==> src/rtl/lfsr_clock_div_n_if.sv <==
// Control/status bundle for lfsr_clock_div_n.
// Optional lockup status exists only with LFSR_DIV_LOCKUP_DET_EN.
interface lfsr_clock_div_n_if #(
    parameter int WIDTH = 26
);
    logic             en;
    logic [WIDTH-1:0] term_in;
    logic             term_load;
    logic             term_pending;
    logic             tick;
    logic             q;
`ifdef LFSR_DIV_LOCKUP_DET_EN
    logic             lockup;
`endif

    modport master (
        output en, term_in, term_load,
        input  term_pending, tick, q
`ifdef LFSR_DIV_LOCKUP_DET_EN
        , input lockup
`endif
    );

    modport slave (
        input  en, term_in, term_load,
        output term_pending, tick, q
`ifdef LFSR_DIV_LOCKUP_DET_EN
        , output lockup
`endif
    );
endinterface

==> src/rtl/lfsr_clock_div_n.sv <==
// Fibonacci LFSR clock divider with shadowed terminal reload.
// Define LFSR_DIV_LOCKUP_DET_EN for zero-state/watchdog recovery.
module lfsr_clock_div_n #(
    parameter int               WIDTH = 26,
    parameter logic [WIDTH-1:0] TAPS  = 26'h2000023,
    parameter logic [WIDTH-1:0] SEED  = 1,
    parameter logic [WIDTH-1:0] TERM  = 26'd45641777,
    parameter int               MODE  = 0
) (
    input logic               clk,
    input logic               rst_n,
    lfsr_clock_div_n_if.slave bus
);
    logic [WIDTH-1:0] lfsr;
    logic [WIDTH-1:0] term_active;
    logic [WIDTH-1:0] shadow;
    logic             pending_q;
    logic             tick_q;
    logic             q_q;
    logic             fb;
    logic             wrap;
    logic             recover;

    assign fb   = ^(lfsr & TAPS);
    assign wrap = bus.en && (lfsr == term_active);

`ifdef LFSR_DIV_LOCKUP_DET_EN
    logic [WIDTH-1:0] wd;
    logic             lockup_q;

    // Zero state or a full 2^WIDTH enabled cycles with no wrap.
    assign recover = bus.en && !wrap && ((lfsr == '0) || (&wd));

    always_ff @(posedge clk or negedge rst_n) begin
        if (!rst_n) begin
            wd       <= '0;
            lockup_q <= 1'b0;
        end else begin
            lockup_q <= recover;
            if (wrap || recover) begin
                wd <= '0;
            end else if (bus.en) begin
                wd <= wd + 1'b1;
            end
        end
    end

    assign bus.lockup = lockup_q;
`else
    assign recover = 1'b0;
`endif

    always_ff @(posedge clk or negedge rst_n) begin
        if (!rst_n) begin
            lfsr <= SEED;
        end else if (wrap || recover) begin
            lfsr <= SEED;
        end else if (bus.en) begin
            lfsr <= {lfsr[WIDTH-2:0], fb};
        end
    end

    always_ff @(posedge clk or negedge rst_n) begin
        if (!rst_n) begin
            tick_q <= 1'b0;
            q_q    <= 1'b0;
        end else begin
            tick_q <= wrap;
            if (MODE == 0) begin
                if (wrap) begin
                    q_q <= ~q_q;
                end
            end else begin
                q_q <= wrap;
            end
        end
    end

    // A new terminal only takes effect at a wrap, so no period is cut short.
    always_ff @(posedge clk or negedge rst_n) begin
        if (!rst_n) begin
            term_active <= TERM;
            shadow      <= TERM;
            pending_q   <= 1'b0;
        end else if (wrap && bus.term_load) begin
            term_active <= bus.term_in;
            shadow      <= bus.term_in;
            pending_q   <= 1'b0;
        end else if (wrap) begin
            term_active <= shadow;
            pending_q   <= 1'b0;
        end else if (bus.term_load) begin
            shadow    <= bus.term_in;
            pending_q <= 1'b1;
        end
    end

    assign bus.term_pending = pending_q;
    assign bus.tick         = tick_q;
    assign bus.q            = q_q;
endmodule
==> src/flat_wrapper.sv <==
// flat-port wrapper written by rule: the top's interface ports become plain ports
module lfsr_clock_div_n_flat 
#(
    parameter int               WIDTH = 26,
    parameter logic [WIDTH-1:0] TAPS  = 26'h2000023,
    parameter logic [WIDTH-1:0] SEED  = 1,
    parameter logic [WIDTH-1:0] TERM  = 26'd45641777,
    parameter int               MODE  = 0
)
  (clk, rst_n, bus_en, bus_term_in, bus_term_load, bus_term_pending, bus_tick, bus_q);
  lfsr_clock_div_n_if #(.WIDTH(WIDTH)) bus_i ();
  input logic clk;
  input logic rst_n;
  input wire logic [$bits(bus_i.en)-1:0] bus_en;
  input wire logic [$bits(bus_i.term_in)-1:0] bus_term_in;
  input wire logic [$bits(bus_i.term_load)-1:0] bus_term_load;
  output wire logic [$bits(bus_i.term_pending)-1:0] bus_term_pending;
  output wire logic [$bits(bus_i.tick)-1:0] bus_tick;
  output wire logic [$bits(bus_i.q)-1:0] bus_q;
  assign bus_i.en = bus_en;
  assign bus_i.term_in = bus_term_in;
  assign bus_i.term_load = bus_term_load;
  assign bus_term_pending = bus_i.term_pending;
  assign bus_tick = bus_i.tick;
  assign bus_q = bus_i.q;
  lfsr_clock_div_n #(.WIDTH(WIDTH), .TAPS(TAPS), .SEED(SEED), .TERM(TERM), .MODE(MODE)) u_core (.clk(clk), .rst_n(rst_n), .bus(bus_i));
endmodule
==> config.mk <==
export PLATFORM = asap7
export DESIGN_NAME = lfsr_clock_div_n_flat
export DESIGN_NICKNAME = d
export VERILOG_FILES = /design/src/rtl/lfsr_clock_div_n_if.sv /design/src/rtl/lfsr_clock_div_n.sv /design/src/flat_wrapper.sv
export SDC_FILE = /design/constraint.sdc
export NUM_CORES = 1
export LEC_CHECK = 0
export BUFFER_PORTS_ARGS = -buffer_cell BUFx4_ASAP7_75t_R
export CORE_MARGIN = 1
export CORE_UTILIZATION = 30
export CORNER = TC
export CTS_CLUSTER_DIAMETER = 25
export DETAILED_ROUTE_END_ITERATION = 16
export HOLD_SLACK_MARGIN = 15.0
export PLACE_DENSITY = 0.46
export SLEW_MARGIN = 40
export SYNTH_ARGS = -nofsm -noshare
export SYNTH_HDL_FRONTEND = slang
export SYNTH_SLANG_ARGS = --single-unit
==> constraint.sdc <==
# times in ps, capacitances in fF
create_clock -name clk -period 850 [get_ports clk]
set_clock_uncertainty 20 [all_clocks]
set_input_delay 127.5 -clock clk [delete_from_list [all_inputs] [get_ports clk]]
set_output_delay 127.5 -clock clk [all_outputs]
set_load 1 [all_outputs]
Word-level counts from Yosys, hierarchy flattened
Cells that the tools add are included.

Equal/unequal tests: 2. Muxes and demuxes: 10. Bitwise operators: 1. Reductions and logical operators: 8.

Operators by type and width (count): 26-bit 2-to-1 mux (7); 26-bit equality test (1); 26-bit XOR reduction (1); 2-bit nonzero test (3); 1-bit 2-to-1 mux (3); 3-bit nonzero test (1); 1-bit logical AND (2); 2-bit inequality test, second input constant (1); 2-bit AND reduction (1); 1-bit inverter (1).

Register bits after elaboration: 81. Bits of input ports: 30. Output and inout port bits: 3. Logic and storage cells: 27.

Depth between registers and ports, before layout
Gate-level depths: netlist (run 1).

Depth in word-level cells: 5. Depth in mapped cells: 9. Gate-level depth less buffers: 6.

Worst setup path after synthesis (run 1)
No wires, ideal clock.

Path kind: input to register. Start: in bus_en. End: reg u_core.term_active[13]. Setup time: 18.8 ps. Arrival: 350.5 ps. Required time: 811.2 ps. Slack: 460.7 ps. Stages on the path: 9. Buffers on the path: 3. Path through: BUFx3 -> INVx2 -> AO221x1 -> OR4x1 -> OR4x1 -> BUFx6f -> BUFx12f -> NAND2x1 -> OA21x2.

Longest elaborated chain between the ends: 3. Elaborated cells between the ends (all ways): 4. Those cells by class: 1 x mux; 3 x reduce/logical.

Ends and longest elaborated chain: start: declaration (line flat_wrapper.sv:14) `input wire logic [$bits(bus_i.en)-1:0] bus_en;`; 1-bit logical AND * (line lfsr_clock_div_n.sv:25) `assign wrap = bus.en && (lfsr == term_active);`; 1-bit logical AND (line lfsr_clock_div_n.sv:85) `end else if (wrap && bus.term_load) begin`; 26-bit 2-to-1 mux or 2-bit nonzero test (tied branches); end signal: assignment (line lfsr_clock_div_n.sv:86) `term_active <= bus.term_in;`; end signal: assignment (line lfsr_clock_div_n.sv:90) `term_active <= shadow;`; end: declaration (line lfsr_clock_div_n.sv:15) `logic [WIDTH-1:0] term_active;`.

Mark *: on every way between the ends. The rest lies on a longest branch, timed or not. A chain may end at the register's enable or synchronous reset.

Worst setup path in the final report (run 1)
Start: in bus_en. End: reg u_core.term_active[1].

The elaborated chain is that of the path after synthesis.

==> results.json, run 1 <==
{
  "setup_viol": 0,
  "period_share": 0.581,
  "root_buffer": "BUFx4",
  "grt_pass1_vias": 3381,
  "cts_setup_buffers": 0,
  "design_area_sq_um": 68.2,
  "fin_hold_ws_ps": 45.3,
  "path_class": "primary input to flop",
  "power_mw": 0.245,
  "rrSetupSlack_ps": 406,
  "ys_ff_latch": 81,
  "synth_top_area_share": 0.531,
  "start_util": 0.304,
  "grt_pass1_wl_um": 1690,
  "r2r_end": "u_core.term_active[1]$_DFFE_PN0P_",
  "grt_overflow_total": 0,
  "holdPathStages": 2,
  "dieArea_sq_um": 252,
  "finalHoldViolCount": 0,
  "maxSlewHeadroom": 0.460,
  "start_kind": "primary input",
  "power_density_nw_per_um2": 3600,
  "critical_path.endpoint": "u_core.term_active[1]$_DFFE_PN0P_",
  "pin_count": 33,
  "netlist_area_sq_um": 57.8,
  "status": "completed",
  "p_sw_mw": 0.0723,
  "ys_top_cells_by_area": "DFFASRHQNx1 (53%), XNOR2x2 (6.1%), OA21x2 (5.3%)",
  "async_flop_share": 1.00,
  "dpl_cell_area_sq_um": 66.5,
  "yosys.area.top_type": "DFFASRHQNx1",
  "min-delay-start": "u_core.shadow[13]$_DFFE_PN1P_",
  "io_buffers": 32,
  "clk_latency_ps": 65,
  "numClockSinks": 81,
  "num_vias": 3477,
  "finalMaxSlewViolations": 0,
  "areaGrowthSynthToFinish_pct": 18.0,
  "wl_per_cell_um": 1.81,
  "ys_top_cells_by_count": "DFFASRHQNx1 (81), INVx1 (35), AO21x1 (32)",
  "place.gp.congestion": 0.548,
  "clkTransAtPathRegs_ps": 23,
  "power.leakage_nw": 49.2,
  "r2r_start": "u_core.term_active[11]$_DFFE_PN0P_",
  "core_sq_um": 190,
  "yosysWarnings": 1,
  "cts.path.max_buffers": 2,
  "synth_most_common_cell": "DFFASRHQNx1",
  "clkPwrFrac": 0.303,
  "post-route-min-period_ps": 494,
  "syn_inst": 355,
  "htreeDepth": 3,
  "dieWidth_um": 15.9,
  "rsz0062_at_grt": "no",
  "final.setup.tns_ps": 0,
  "first_iter_violations": 81,
  "syn_area_per_cell_sq_um": 0.163,
  "hp-class": "flop to flop",
  "timing_worst_slew_pin_value_ps": 173,
  "worstPathArrival_ps": 520,
  "max_clock_freq_ghz": 2.02,
  "maxCapViolCount": 0,
  "cts_buffers": 9,
  "dp_hpwl_um": 723,
  "grtUsageTotal": 0.0544,
  "reg2reg_depth": 8,
  "drc": 0,
  "die_y_um": 15.9,
  "drive_gt1_frac": 0.320,
  "crit_fanout": 33,
  "power.sequential.fraction": 0.459,
  "wl_um": 1030,
  "ant_nets": 0,
  "ys.flop_type": "DFFASRHQNx1",
  "cp_data_required_time_ps": 876,
  "p_sw_frac": 0.295,
  "cts_tree": "built",
  "yosysUniqueCellTypes": 31,
  "finish.utilization": 0.358,
  "crit_path_end_kind": "flop",
  "nets": 496,
  "cts_resized": 0,
  "vdd_ir_drop_max_mv": 0.996,
  "ctsHoldBuffers": 0,
  "grt_max_degree": 51,
  "ys_seq_area_frac": 0.531,
  "fp-row-count": 51,
  "n_antenna_cell": 0,
  "crit_start": "bus_en",
  "drt-vias-per-instance": 6.09,
  "dr.pass1.iters": 4,
  "p_int_mw": 0.173,
  "power_frac_comb": 0.237
}
## placed cells by master, fill, tap and decap left out, types with 19 or more instances in the layout
cell type    count
XNOR2x2         22
BUFx4           41
INVx1           35
DFFASRHQNx1     81
AO21x1          32
TIEHIx1         81
NAND2x1         31
AND2x2          19
OA21x2          30
NOR2x1          25
## critical path, cell delays in order
cell and delay [ps]:
BUFx4 39, INVx2 49, AO221x1 46, OR4x1 33
OR4x1 65, BUFx6f 38, BUFx3 44, NAND2x1 27
OA21x2 25
## flip-flops by register name, summed over array words and instances, names as in the netlist
register / count
u_core.bus.tick: 1
u_core.term_active: 26
u_core.lfsr: 26
u_core.bus.term_pending: 1
u_core.bus.q: 1
u_core.shadow: 26
## power groups by stage
| stage | combinational, mW | sequential, mW | clock (mW) |
|---|---|---|---|
| 2_1_floorplan | 0.0482 | 0.114 | 0 |
| 3_3_place_gp | 0.0585 | 0.115 | 0 |
| 3_5_place_dp | 0.0584 | 0.115 | 0 |
| 4_1_cts | 0.0586 | 0.113 | 0.0768 |
| 5_1_grt | 0.0616 | 0.114 | 0.0802 |
| 6_report | 0.0583 | 0.113 | 0.0744 |
## per-stage QoR
stage	worst slack [ps]	std cells
floorplan	461	435
global placement	257	553
detailed placement	291	557
CTS	364	571
global route	346	571
finish	356	571
## how the worst min path moves through the flow
stage,slack (ps),to
after floorplan,44,u_core.shadow[13]$_DFFE_PN1P_
after global placement,46,u_core.shadow[13]$_DFFE_PN1P_
after detailed placement,46,u_core.shadow[13]$_DFFE_PN1P_
after CTS,46,u_core.shadow[13]$_DFFE_PN1P_
after global routing,46,u_core.shadow[13]$_DFFE_PN1P_
final,45,u_core.shadow[13]$_DFFE_PN1P_
## per-layer routing
metal	GRT usage	wire length [um]
M2	0.128	464
M3	0.103	487
M4	0.0187	52
M5	0.0181	30
M6	0	0
M7	0	0
## area by class of cell
type / instances / area (sq um)
clock buffers: 13 / 1.68
clock inverters: 1 / 0.0875
fillers: 913 / 122
inverters: 36 / 1.59
multi-input cells: 219 / 23.6
flip-flops and latches: 81 / 30.7
well taps: 102 / 2.97
tie cells: 81 / 3.54
repair buffers: 38 / 3.99
## kinds of logic (layout without fill, tap and decap cells)
group | after synthesis | after routing | synth area share
simple gates | 101 | 101 | 0.160
xor+xnor | 26 | 26 | 0.0721
other cells | 1 | 81 | 0.000757
flops | 81 | 81 | 0.531
compound gates | 92 | 92 | 0.177
buf+inv | 54 | 88 | 0.0590
Power figures use the tool's default switching activity.
==> run 2: changes to the inputs <==
- ABC_AREA: not set -> 1
- PLACE_DENSITY: 0.46 -> 0.47
- clock period: 850 -> 410 ps (I/O delays scaled with it)
==> results.json, run 2 <==
{
  "htreeDepth": 3,
  "nets": 684,
  "start_util": 0.307,
  "grt_pass1_vias": 4388,
  "stdcell_count": 773,
  "yosysWarnings": 1,
  "largest_registers": "u_core.lfsr: 26 flops, u_core.shadow: 26 flops, u_core.term_active: 26 flops",
  "cts_resized": 0,
  "fillers": 1165,
  "start_kind": "flop",
  "dieWidth_um": 17.7,
  "reg2reg_depth": 8,
  "final.setup.tns_ps": 0,
  "post-route-min-period_ps": 352,
  "numClockSinks": 81,
  "ys_top_cells_by_area": "DFFASRHQNx1 (41%), NAND2x1 (12%), NOR2x1 (9.2%)",
  "dr.pass1.iters": 3,
  "drive_gt1_frac": 0.199,
  "syn_inst": 535,
  "fin_hold_ws_ps": 17.7,
  "dp_hpwl_um": 1150,
  "grt_max_degree": 70,
  "num_vias": 4737,
  "ys.flop_type": "DFFASRHQNx1",
  "final_common_cell": "NAND2x1",
  "path_class": "flop to flop",
  "r2r_start": "u_core.lfsr[5]$_DFFE_PN0P_",
  "die_y_um": 17.7,
  "cts_tree": "built",
  "min-delay-start": "bus_term_in[10]",
  "crit_chain": "INVx1, AO21x1, NOR2x1, NAND2x1, NOR3x2, BUFx3, AOI21x1, NOR2x1",
  "drt-vias-per-instance": 6.13,
  "holdPathStages": 3,
  "wl_um": 1540,
  "rsz0062_at_grt": "no",
  "yosys.area.top_type": "DFFASRHQNx1",
  "cpLargestDelayFamily": "flip-flops",
  "timing_worst_slew_pin_value_ps": 132,
  "grt_pass1_wl_um": 2420,
  "dp_cells": 725,
  "cts_buffers": 9,
  "m2_length_um": 693,
  "synth_top_area_share": 0.415,
  "ant_nets": 0,
  "cp_data_required_time_ps": 439,
  "cp_slowest_stage_delay_ps": 92,
  "async_flop_share": 1.00,
  "yosysUniqueCellTypes": 29,
  "period_share": 0.859,
  "ys_seq_area_frac": 0.415,
  "power_mw": 0.685,
  "cp_common_cell": "NOR2x1",
  "worstPathArrival_ps": 381,
  "grtUsageTotal": 0.0610,
  "rrSetupSlack_ps": 58,
  "top_layer_used": "M5",
  "clkTransAtPathRegs_ps": 31,
  "r2r_end": "u_core.term_active[10]$_DFFE_PN0P_",
  "power.leakage_nw": 54.1,
  "maxSlewHeadroom": 0.587,
  "hp-class": "primary input to flop",
  "n_antenna_cell": 0,
  "ys_ff_latch": 81,
  "crit_fanout": 11,
  "min_to": "u_core.shadow[10]$_DFFE_PN0P_",
  "status": "completed",
  "final_cell_mix": "NAND2x1 (98), DFFASRHQNx1 (81), TIEHIx1 (81), NOR2x1 (78), INVx1 (54)",
  "areaGrowthSynthToFinish_pct": 16.5,
  "slowest_stage": "DFFASRHQNx1",
  "syn_area_per_cell_sq_um": 0.138,
  "finalMaxSlewViolations": 0,
  "finalHoldViolCount": 0,
  "io_buffers": 32,
  "grt_overflow_total": 0,
  "dr_wl_m4_um": 73,
  "clk_latency_ps": 68,
  "maxCapViolCount": 0,
  "first_iter_violations": 58,
  "drc": 0,
  "vdd_ir_drop_max_mv": 1.81,
  "cts.path.max_buffers": 2,
  "ctsHoldBuffers": 27,
  "cts_setup_buffers": 0,
  "power_density_nw_per_um2": 7940,
  "pin_count": 33,
  "core_sq_um": 241,
  "place.gp.congestion": 0.553,
  "fp-row-count": 57,
  "netlist_area_sq_um": 74.0,
  "synth_most_common_cell": "NAND2x1",
  "setup_viol": 0,
  "root_buffer": "BUFx4",
  "wl_m3_um": 739,
  "dieArea_sq_um": 314,
  "critPathBufInv": 2,
  "wl_per_cell_um": 2.00,
  "ys_top_cells_by_count": "NAND2x1 (98), DFFASRHQNx1 (81), NOR2x1 (78)",
  "crit_path_end_kind": "flop",
  "max_clock_freq_ghz": 2.84
}
run 2: changes by cell type after synthesis, moves of 14 or more:
cell / previous run / this run
OA21x2: 30 / 2
NAND2x1: 31 / 98
NOR3x1: 0 / 26
INVx1: 35 / 54
XNOR2x2: 22 / 8
OAI21x1: 0 / 26
BUFx2: 11 / 39
NOR2x1: 25 / 78
AND2x2: 19 / 0
AOI21x1: 1 / 28
AO22x2: 17 / 0
run 2: cells by family after synthesis:
family                 after synthesis  synth area share
flip-flops                          81             0.415
other                                1          0.000591
AND/OR/NAND/NOR                    221             0.300
XOR/XNOR                            19            0.0412
AO/OA/AOI/OAI                      100             0.153
buffers and inverters              113            0.0908
run 2: worst max-delay path by stage:
stage	from	to	cells past startpoint
global route	u_core.lfsr[5]$_DFFE_PN0P_	u_core.term_active[10]$_DFFE_PN0P_	8
detailed placement	u_core.lfsr[5]$_DFFE_PN0P_	u_core.term_active[11]$_DFFE_PN0P_	8
CTS	u_core.lfsr[5]$_DFFE_PN0P_	u_core.term_active[10]$_DFFE_PN0P_	8
global placement	u_core.lfsr[5]$_DFFE_PN0P_	u_core.term_active[11]$_DFFE_PN0P_	8
finish	u_core.lfsr[5]$_DFFE_PN0P_	u_core.term_active[10]$_DFFE_PN0P_	8
floorplan	u_core.lfsr[18]$_DFFE_PN0P_	u_core.lfsr[13]$_DFFE_PN0P_	10
run 2: area by class of cell:
| type | count | area [sq um] | share of cell area |
|---|---|---|---|
| clock inverters | 5 | 0.656 | 0.00761 |
| inverters | 65 | 3.00 | 0.0348 |
| multi-input cells | 340 | 36.5 | 0.424 |
| flip-flops and latches | 81 | 30.7 | 0.356 |
| clock buffers | 11 | 1.20 | 0.0139 |
| tie cells | 81 | 3.54 | 0.0411 |
| repair buffers | 76 | 7.26 | 0.0842 |
| well taps | 114 | 3.32 | 0.0386 |
run 2: power by group:
group	internal [mW]	switching, mW	total, mW	leakage (nW)
Combinational	0.115	0.165	0.281	39.0
Sequential	0.217	0.0393	0.256	13.1
Clock	0.0587	0.0894	0.148	1.98
run 2: per-layer routing:
layer | track usage | vias up
M7 | 0 | -
M6 | 0 | 0
M5 | 0.0203 | 0
M4 | 0.0108 | 27
M3 | 0.118 | 163
M2 | 0.150 | 2735
M1 | - | 1812
run 2: worst min-delay path, stage by stage:
cell and delay [ps]:
BUFx2 15, BUFx4 24, AO21x1 24
run 2: metrics by stage:
stage	setup WS [ps]	util	instance area (sq um)
floorplan	78.7	-	77.5
global placement	61.7	0.338	81.5
detailed placement	61.3	0.338	81.5
CTS	59.2	0.354	85.4
global route	45.5	0.358	86.2
finish	57.7	0.358	86.2
